`src/rtl/instruction_decode_fsm.sv`:
```
// Decode front end: fetch from a synchronous ROM, read both source rows from data RAM,
// forward in-flight write-backs into the operands, then issue a one-cycle decode strobe.
module instruction_decode_fsm #(
  parameter int              OP_W      = 16,
  parameter int              ADDR_W    = 16,
  parameter int              IP_W      = 16,
  parameter int              DATA_W    = 96,
  parameter logic [OP_W-1:0] RETURN_OP = {OP_W{1'b0}},
  parameter int              INST_W    = OP_W + 3*ADDR_W
) (
  input  logic              Clock,
  input  logic              Reset,
  input  logic              iStart,
  input  logic [IP_W-1:0]   iInitialIP,
  output logic [IP_W-1:0]   oROMAddress,
  input  logic [INST_W-1:0] iInstruction,
  output logic [ADDR_W-1:0] oRAMReadAddress0,
  output logic [ADDR_W-1:0] oRAMReadAddress1,
  input  logic [DATA_W-1:0] iRAMReadData0,
  input  logic [DATA_W-1:0] iRAMReadData1,
  input  logic              iRAMWriteEnable,
  input  logic [ADDR_W-1:0] iRAMWriteAddress,
  input  logic [DATA_W-1:0] iRAMWriteData,
  input  logic              iExeBusy,
  input  logic              iJumpFlag,
  input  logic [IP_W-1:0]   iJumpIp,
  output logic              oDecodeDone,
  output logic [OP_W-1:0]   oOperation,
  output logic [DATA_W-1:0] oSource0,
  output logic [DATA_W-1:0] oSource1,
  output logic [ADDR_W-1:0] oDestination,
  output logic [IP_W-1:0]   oCurrentIP,
  output logic              oProgramDone
);

  typedef enum logic [2:0] {S_IDLE, S_FETCH, S_READ, S_WAIT, S_ISSUE} state_t;

  state_t              state_q, state_d;
  logic [IP_W-1:0]     ip_q, ip_d;
  logic [OP_W-1:0]     op_q, op_d;
  logic [ADDR_W-1:0]   dest_q, dest_d, src0_q, src0_d, src1_q, src1_d;
  logic [DATA_W-1:0]   opnd0_q, opnd0_d, opnd1_q, opnd1_d, pend_dat_q, pend_dat_d;
  logic                pend0_q, pend0_d, pend1_q, pend1_d, first_q, first_d, pdone_q, pdone_d;
  logic [OP_W-1:0]     out_op_q, out_op_d;
  logic [ADDR_W-1:0]   out_dest_q, out_dest_d;
  logic [DATA_W-1:0]   out_s0_q, out_s0_d, out_s1_q, out_s1_d;
  logic [IP_W-1:0]     out_ip_q, out_ip_d;

  logic [OP_W-1:0]     inst_op;
  logic [ADDR_W-1:0]   inst_dest, inst_src1, inst_src0;
  logic                hit0, hit1;

  assign inst_op   = iInstruction[INST_W-1 -: OP_W];
  assign inst_dest = iInstruction[3*ADDR_W-1 -: ADDR_W];
  assign inst_src1 = iInstruction[2*ADDR_W-1 -: ADDR_W];
  assign inst_src0 = iInstruction[ADDR_W-1:0];

  // During READ the RAM is addressed straight from the ROM word; afterwards from the latched copy.
  assign oRAMReadAddress0 = (state_q == S_READ) ? inst_src0 : src0_q;
  assign oRAMReadAddress1 = (state_q == S_READ) ? inst_src1 : src1_q;
  assign hit0 = iRAMWriteEnable && (iRAMWriteAddress == oRAMReadAddress0);
  assign hit1 = iRAMWriteEnable && (iRAMWriteAddress == oRAMReadAddress1);

  assign oROMAddress  = ip_q;
  assign oDecodeDone  = (state_q == S_ISSUE);
  assign oProgramDone = pdone_q;
  assign oOperation   = out_op_q;
  assign oDestination = out_dest_q;
  assign oSource0     = out_s0_q;
  assign oSource1     = out_s1_q;
  assign oCurrentIP   = out_ip_q;

  always_comb begin
    state_d    = state_q;
    ip_d       = ip_q;
    op_d       = op_q;
    dest_d     = dest_q;
    src0_d     = src0_q;
    src1_d     = src1_q;
    opnd0_d    = opnd0_q;
    opnd1_d    = opnd1_q;
    pend0_d    = pend0_q;
    pend1_d    = pend1_q;
    pend_dat_d = pend_dat_q;
    first_d    = first_q;
    pdone_d    = 1'b0;
    out_op_d   = out_op_q;
    out_dest_d = out_dest_q;
    out_s0_d   = out_s0_q;
    out_s1_d   = out_s1_q;
    out_ip_d   = out_ip_q;
    case (state_q)
      S_IDLE: begin
        if (iStart) begin
          ip_d    = iInitialIP;
          state_d = S_FETCH;
        end
      end
      S_FETCH: begin
        state_d = S_READ;
        if (iJumpFlag) begin
          ip_d    = iJumpIp;
          state_d = S_FETCH;
        end
      end
      S_READ: begin
        if (iJumpFlag) begin
          ip_d    = iJumpIp;
          state_d = S_FETCH;
        end else begin
          op_d       = inst_op;
          dest_d     = inst_dest;
          src0_d     = inst_src0;
          src1_d     = inst_src1;
          // RAM returns pre-write contents next cycle, so remember this write to overlay it.
          pend0_d    = hit0;
          pend1_d    = hit1;
          pend_dat_d = iRAMWriteData;
          first_d    = 1'b1;
          state_d    = S_WAIT;
        end
      end
      S_WAIT: begin
        first_d = 1'b0;
        if (iJumpFlag) begin
          ip_d    = iJumpIp;
          state_d = S_FETCH;
        end else begin
          if (first_q) begin
            opnd0_d = pend0_q ? pend_dat_q : iRAMReadData0;
            opnd1_d = pend1_q ? pend_dat_q : iRAMReadData1;
          end
          if (hit0) opnd0_d = iRAMWriteData;
          if (hit1) opnd1_d = iRAMWriteData;
          if (!iExeBusy && !iRAMWriteEnable) begin
            state_d    = S_ISSUE;
            out_op_d   = op_q;
            out_dest_d = dest_q;
            out_s0_d   = opnd0_d;
            out_s1_d   = opnd1_d;
            out_ip_d   = ip_q;
          end
        end
      end
      S_ISSUE: begin
        if (out_op_q == RETURN_OP) begin
          pdone_d = 1'b1;
          state_d = S_IDLE;
        end else begin
          ip_d    = iJumpFlag ? iJumpIp : ip_q + IP_W'(1);
          state_d = S_FETCH;
        end
      end
      default: state_d = S_IDLE;
    endcase
  end

  always_ff @(posedge Clock or posedge Reset) begin
    if (Reset) begin
      state_q    <= S_IDLE;
      ip_q       <= '0;
      op_q       <= '0;
      dest_q     <= '0;
      src0_q     <= '0;
      src1_q     <= '0;
      opnd0_q    <= '0;
      opnd1_q    <= '0;
      pend0_q    <= 1'b0;
      pend1_q    <= 1'b0;
      pend_dat_q <= '0;
      first_q    <= 1'b0;
      pdone_q    <= 1'b0;
      out_op_q   <= '0;
      out_dest_q <= '0;
      out_s0_q   <= '0;
      out_s1_q   <= '0;
      out_ip_q   <= '0;
    end else begin
      state_q    <= state_d;
      ip_q       <= ip_d;
      op_q       <= op_d;
      dest_q     <= dest_d;
      src0_q     <= src0_d;
      src1_q     <= src1_d;
      opnd0_q    <= opnd0_d;
      opnd1_q    <= opnd1_d;
      pend0_q    <= pend0_d;
      pend1_q    <= pend1_d;
      pend_dat_q <= pend_dat_d;
      first_q    <= first_d;
      pdone_q    <= pdone_d;
      out_op_q   <= out_op_d;
      out_dest_q <= out_dest_d;
      out_s0_q   <= out_s0_d;
      out_s1_q   <= out_s1_d;
      out_ip_q   <= out_ip_d;
    end
  end

endmodule

```
`config.mk`:
```
export PLATFORM = asap7
export DESIGN_NAME = instruction_decode_fsm
export DESIGN_NICKNAME = d
export VERILOG_FILES = /design/src/rtl/instruction_decode_fsm.sv
export SDC_FILE = /design/constraint.sdc
export NUM_CORES = 2
export LEC_CHECK = 0
export BUFFER_PORTS_ARGS = -buffer_cell BUFx2_ASAP7_75t_R
export CAP_MARGIN = 0
export CORE_MARGIN = 1
export CORE_UTILIZATION = 53
export CORNER = BC
export DETAILED_ROUTE_END_ITERATION = 6
export GPL_TIMING_DRIVEN = 1
export PLACE_DENSITY_LB_ADDON = 0.3
export SLEW_MARGIN = 20
export SYNTH_ARGS = -nofsm -noshare
export SYNTH_HDL_FRONTEND = slang
export SYNTH_SLANG_ARGS = --single-unit
```
`constraint.sdc`:
```
# times in ps, capacitances in fF
create_clock -name Clock -period 1220 [get_ports Clock]
set_clock_uncertainty 5 [all_clocks]
set_input_delay 61 -clock Clock [delete_from_list [all_inputs] [get_ports Clock]]
set_output_delay 61 -clock Clock [all_outputs]
set_load 1 [all_outputs]
```
==> Word-level counts from Yosys, hierarchy flattened <==
Index checks and enable logic that the tools add are counted.
{ "totals": {"inputBits": 406, "regBits": 615, "elab_cells": 71, "output_inout_bits": 290} }
{ "op_classes": {"muxes": 24, "bitwise": 1, "eq_ne": 11, "add_sub_neg": 1, "n_reduce_logical": 16} }
{ "op_table": {"columns": ["cell", "count"], "rows": [
  ["96-bit two-way mux", 6],
  ["16-bit two-way mux", 6],
  ["16-bit case mux with 3 select lines", 1],
  ["16-bit == test", 2],
  ["16-bit by 1-bit adder with 16-bit output, second input constant", 1],
  ["16-bit zero test", 1],
  ["3-bit case mux with 5 select lines", 1],
  ["3-bit two-way mux", 3],
  ["2-bit AND reduction", 4],
  ["3-bit by 2-bit == test with 1-bit output, second input constant", 2],
  ["2-bit != test, second input constant", 3],
  ["1-bit two-way mux", 4],
  ["2-bit two-way mux", 2],
  ["4-bit AND reduction", 1],
  ["3-bit by 1-bit == test with 1-bit output, second input constant", 1],
  ["3-bit == test, second input constant", 1],
  ["1-bit logical AND", 3],
  ["3-bit zero test", 1],
  ["3-bit != test, second input constant", 1],
  ["3-bit AND reduction", 1],
  ["3-bit nonzero test", 1],
  ["3-bit OR reduction", 1],
  ["1-bit zero test", 2],
  ["2-bit by 1-bit != test with 1-bit output, second input constant", 1],
  ["3 further kinds", 3]
]} }

==> Longest topological paths before layout <==
{ "logic_depth": {"depth_word": 5, "ltp_mapped": 13, "depth_no_buf": 7} }

==> Worst setup path before layout <==
Ideal clock, no wire load.
{ "synth_timing": {"path_kind": "reg-to-reg", "start": "register state_q[0]", "end": "register opnd0_q[10]", "path_stages_with_launch": 13, "setup_slack_ps": 910.6, "t_required_ps": 1200.2, "arrival_ps": 289.7, "synth_period_minus_slack_ps": 309.4, "n_path_buf": 5, "path_cell_list": "DFFASRHQNx1 > INVx2 > BUFx4f > BUFx3 > OR5x1 > OA211x2 > NAND2x1 > OR5x1 > BUFx3 > BUFx3 > BUFx2 > OA31x2 > OA31x2"} }
{ "synth_via": {"elab_chain_cells": 5, "elab_cells_between_ends": 7} }
{ "synth_rtl": {"columns": ["item", "line", "source"], "rows": [
  ["from (decl)", "38", "state_t state_q, state_d;"],
  ["from (signal assigned)", "179", "state_q <= state_d;"],
  ["3-bit by 2-bit == test with 1-bit output", "59", "assign oRAMReadAddress0 = (state_q == S_READ) ? inst_src0 : src0_q;"],
  ["16-bit two-way mux", "59", null],
  ["16-bit == test", "61", "assign hit0 = iRAMWriteEnable && (iRAMWriteAddress == oRAMReadAddress0);"],
  ["1-bit logical AND", "61", null],
  ["96-bit two-way mux", "133", "if (hit0) opnd0_d = iRAMWriteData;"],
  ["to (signal assigned)", "185", "opnd0_q <= opnd0_d;"],
  ["to (decl)", "42", "logic [DATA_W-1:0] opnd0_q, opnd0_d, opnd1_q, opnd1_d, pend_dat_q, pend_dat_d;"]
]} }
Parallel ways exist; a longest one is shown, timed or not.
A chain may end at the register's enable or synchronous reset.

==> Worst setup path in the final report <==
{ "layout_timing": {"start": "register state_q[2]", "end": "register out_dest_q[15], in the netlist oDestination[15]"} }
{ "layout_via": {"elab_chain_cells": 2} }
{ "layout_rtl": {"columns": ["item", "line", "source"], "rows": [
  ["3-bit by 2-bit == test with 1-bit output", "92", "case (state_q)"],
  ["3-bit AND reduction (no line)", null, null],
  ["to (signal assigned)", "193", "out_dest_q <= out_dest_d;"],
  ["to (decl)", "45", "logic [ADDR_W-1:0] out_dest_q, out_dest_d;"]
]} }
Every way passes these cells.

==> out/summary.txt <==
Final Total Pwr -> 4.33 mW
DIE AREA -> 0.00119 mm^2
M4 routed WL -> 2560 um
Hold WC Path Type -> in -> reg
Vias per Instance -> 8.29
GR M3 Demand/Resource -> 0.292
CTS tree -> done
RR Endpoint -> oDestination[15]$_DFFE_PP0P_
Yosys cell types -> 43
CTS max path bufs -> 3
Lkg Pwr -> 335 nW
Worst Setup EP -> oDestination[15]$_DFFE_PP0P_
Synth area leaders -> DFFASRHQNx1, OA21x2, NAND2x1
Core footprint -> 0.00104 mm^2
Endpoints failing setup -> 0
Vias in the first global route -> 38900
M4 Track Usage GR -> 0.0575
H-Tree Depth -> 2
Clock Pin Slew Worst Setup and Hold Paths -> 18 ps
Synth Instances -> 3854
R2R setup slack -> 440 ps
M2 WL -> 5160 um
Drt total wl -> 15800 um
Avg Synthesized Cell Area -> 0.145 um^2
Pwr/cell area -> 6620 mW/mm^2
RSZ-0062 raised after global routing -> no
Path depth of the worst reg2reg path -> 10
Aggregate negative setup slack -> 0 ps
Max FO, Critical Path -> 86
Critical-path top delay cell -> DFFASRHQNx1
Clock buffer count from CTS -> 35
Vias -> 44600
Seq cells post-synth -> 615
Share of post-route cells with drive strength above 1 -> 0.470
Leading cell type in the layout, fill and taps excluded -> BUFx2
Max_slew headroom -> 0.152
Fin crit share -> 0.639
DRT iter0 DRCs -> 1335
Critical path cell sequence -> INVx4, OR3x1, OR2x6, OR3x4, BUFx16f, INVx3, BUFx6f, BUFx6f, BUFx16f, OA21x2
Antenna-violating nets left -> 0
Routed WL per cell -> 2.93 um
Commonest cells after routing, fill and taps aside -> BUFx2, DFFASRHQNx1, TIEHIx1, NAND2x1, OA21x2
Async set-reset flop share out of synthesis -> 1.00
GRT Residual Overflow -> 0
Starting density of the core -> 0.537
Multi-input gate area -> 284 um^2
Post-synth top area share -> 0.417
Area grow syn2layout -> 16.9%
Post-CTS setup buffer count -> 0
Fmax -> 1280 MHz
Cell Area, Synth -> 559 um^2
Sequential area share after synthesis -> 0.417
Fillers -> 5316
Fin crit period -> 780 ps
Max-slew violations -> 0
Die height -> 34.5 um
Startpoint type of the worst setup path -> flip-flop
First-pass GRT wire length -> 23000 um
CP Data Required Time -> 1274 ps
Final RePlAce weighted congestion -> 0.574
YS warnings -> 1
Final Hold Viols -> 0
CTS Sinks -> 615
Critical Path Max Stage Delay -> 107 ps
Final net count -> 5455
GR peak layer -> M2
CP startpoint -> state_q[2]$_DFFE_PP0P_
M2 GRT Util -> 0.362
Die Wd -> 34.5 um
Ports -> 696
Reg area -> 233 um^2
Main synth FF type -> DFFASRHQNx1
DRC Markers -> 0
Hold_sp -> iInstruction[47]
M3 WL -> 7300 um
Max Cap Violations -> 0
Slew @ Worst Pin -> 271 ps
HPWL after DPL -> 10200 um
Kind of critical path -> reg -> reg
Synth area leader -> DFFASRHQNx1
Largest net degree at the start of global routing -> 130
Outcome -> complete, no violations
Worst-Skew Late Latency -> 75 ps
CP Data Arrival Time -> 834 ps
Root Buffer -> BUFx8
Ant diodes -> 0
VDD IR max -> 3.04 mV
RR Startpoint -> state_q[2]$_DFFE_PP0P_
Core Rows -> 119
TritonRoute pass-1 iters -> 6
Port Buffer Count -> 695
CP Capture Type -> flip-flop
Tot GR Track Use -> 0.152
[layer usage]
metal / vias up / share of wire
M7: - / 0
M6: 0 / 0.00013
M5: 10 / 0.047
M4: 592 / 0.16
M3: 4217 / 0.46
M2: 24600 / 0.33
M1: 15200 / -
[cell families after synthesis]
family,count (synthesis),share of synthesized area
buf+inv,684,0.0756
compound gates,1315,0.298
xor+xnor,27,0.00775
flops,615,0.417
simple gates,1212,0.201
other cells,1,0.0000782
[layout make-up]
cell class,count,share of cell area
tie,615,0.0412
clock buffer,52,0.0209
timing repair buffer,923,0.109
multi-input combinational,2554,0.435
inverter,305,0.0208
tap,298,0.0133
clock inverter,11,0.00252
sequential,615,0.357
[sequential cells by signal (all words and copies together), names as in the netlist, 96 cells and up]
| register | count |
|---|---|
| oSource0 | 96 |
| oSource1 | 96 |
| opnd0_q | 96 |
| opnd1_q | 96 |
| pend_dat_q | 96 |
[stage by stage]
| stage | cell area (um^2) | utilization | hold WS (ps) | setup WS [ps] | std cells |
|---|---|---|---|---|---|
| after global placement | 622 | 0.597 | 41.5 | 507 | 5123 |
| after floorplan | 586 | - | 38.6 | 562 | 4468 |
| after detailed placement | 622 | 0.597 | 42.2 | 485 | 5123 |
| after CTS | 650 | 0.624 | 0.0530 | 484 | 5362 |
| final | 653 | 0.627 | 4.61 | 440 | 5373 |
| after global routing | 653 | 0.627 | 0.219 | 426 | 5373 |
[report_power, final]
part,switching [mW],internal (mW),total (mW)
registers,0.266,1.33,1.60
clock network,0.286,0.319,0.604
logic,0.984,1.14,2.12
total,1.54,2.79,4.33
[what timing repair did]
item | in CTS | in global routing
hold buffers | 176 | 1
endpoints found under the hold margin | 172 | 2
resized for setup | 0 | 0
[synth_stat cells, types with 43 or more instances]
| master | number |
|---|---|
| AO21x1 | 43 |
| DFFASRHQNx1 | 615 |
| OA211x2 | 295 |
| BUFx2 | 345 |
| OR2x2 | 295 |
| AND4x1 | 115 |
| NAND2x1 | 591 |
| INVx1 | 302 |
| OA31x2 | 205 |
| AOI21x1 | 197 |
| OA21x2 | 530 |
| OR5x1 | 106 |
[critical path: cells and delay by family (launching register included)]
family                 cells  cell delay [ps]
flip-flops                 1              107
buffers and inverters      6              284
AO/OA/AOI/OAI              1               30
AND/OR/NAND/NOR            3              145
[how the worst min path moves through the flow]
| stage | endpoint | slack (ps) | depth (start not counted) |
|---|---|---|---|
| detailed placement | oROMAddress[15]$_DFFE_PP0P_ | 42 | 1 |
| finish | dest_q[15]$_DFFE_PP0P_ | 5 | 3 |
| floorplan | oROMAddress[15]$_DFFE_PP0P_ | 39 | 1 |
| global placement | oROMAddress[15]$_DFFE_PP0P_ | 41 | 1 |
| global route | pend_dat_q[27]$_DFFE_PP0P_ | 0.2 | 3 |
| CTS | dest_q[2]$_DFFE_PP0P_ | 0.05 | 3 |
No activity file was read; power rests on OpenSTA's default activity.
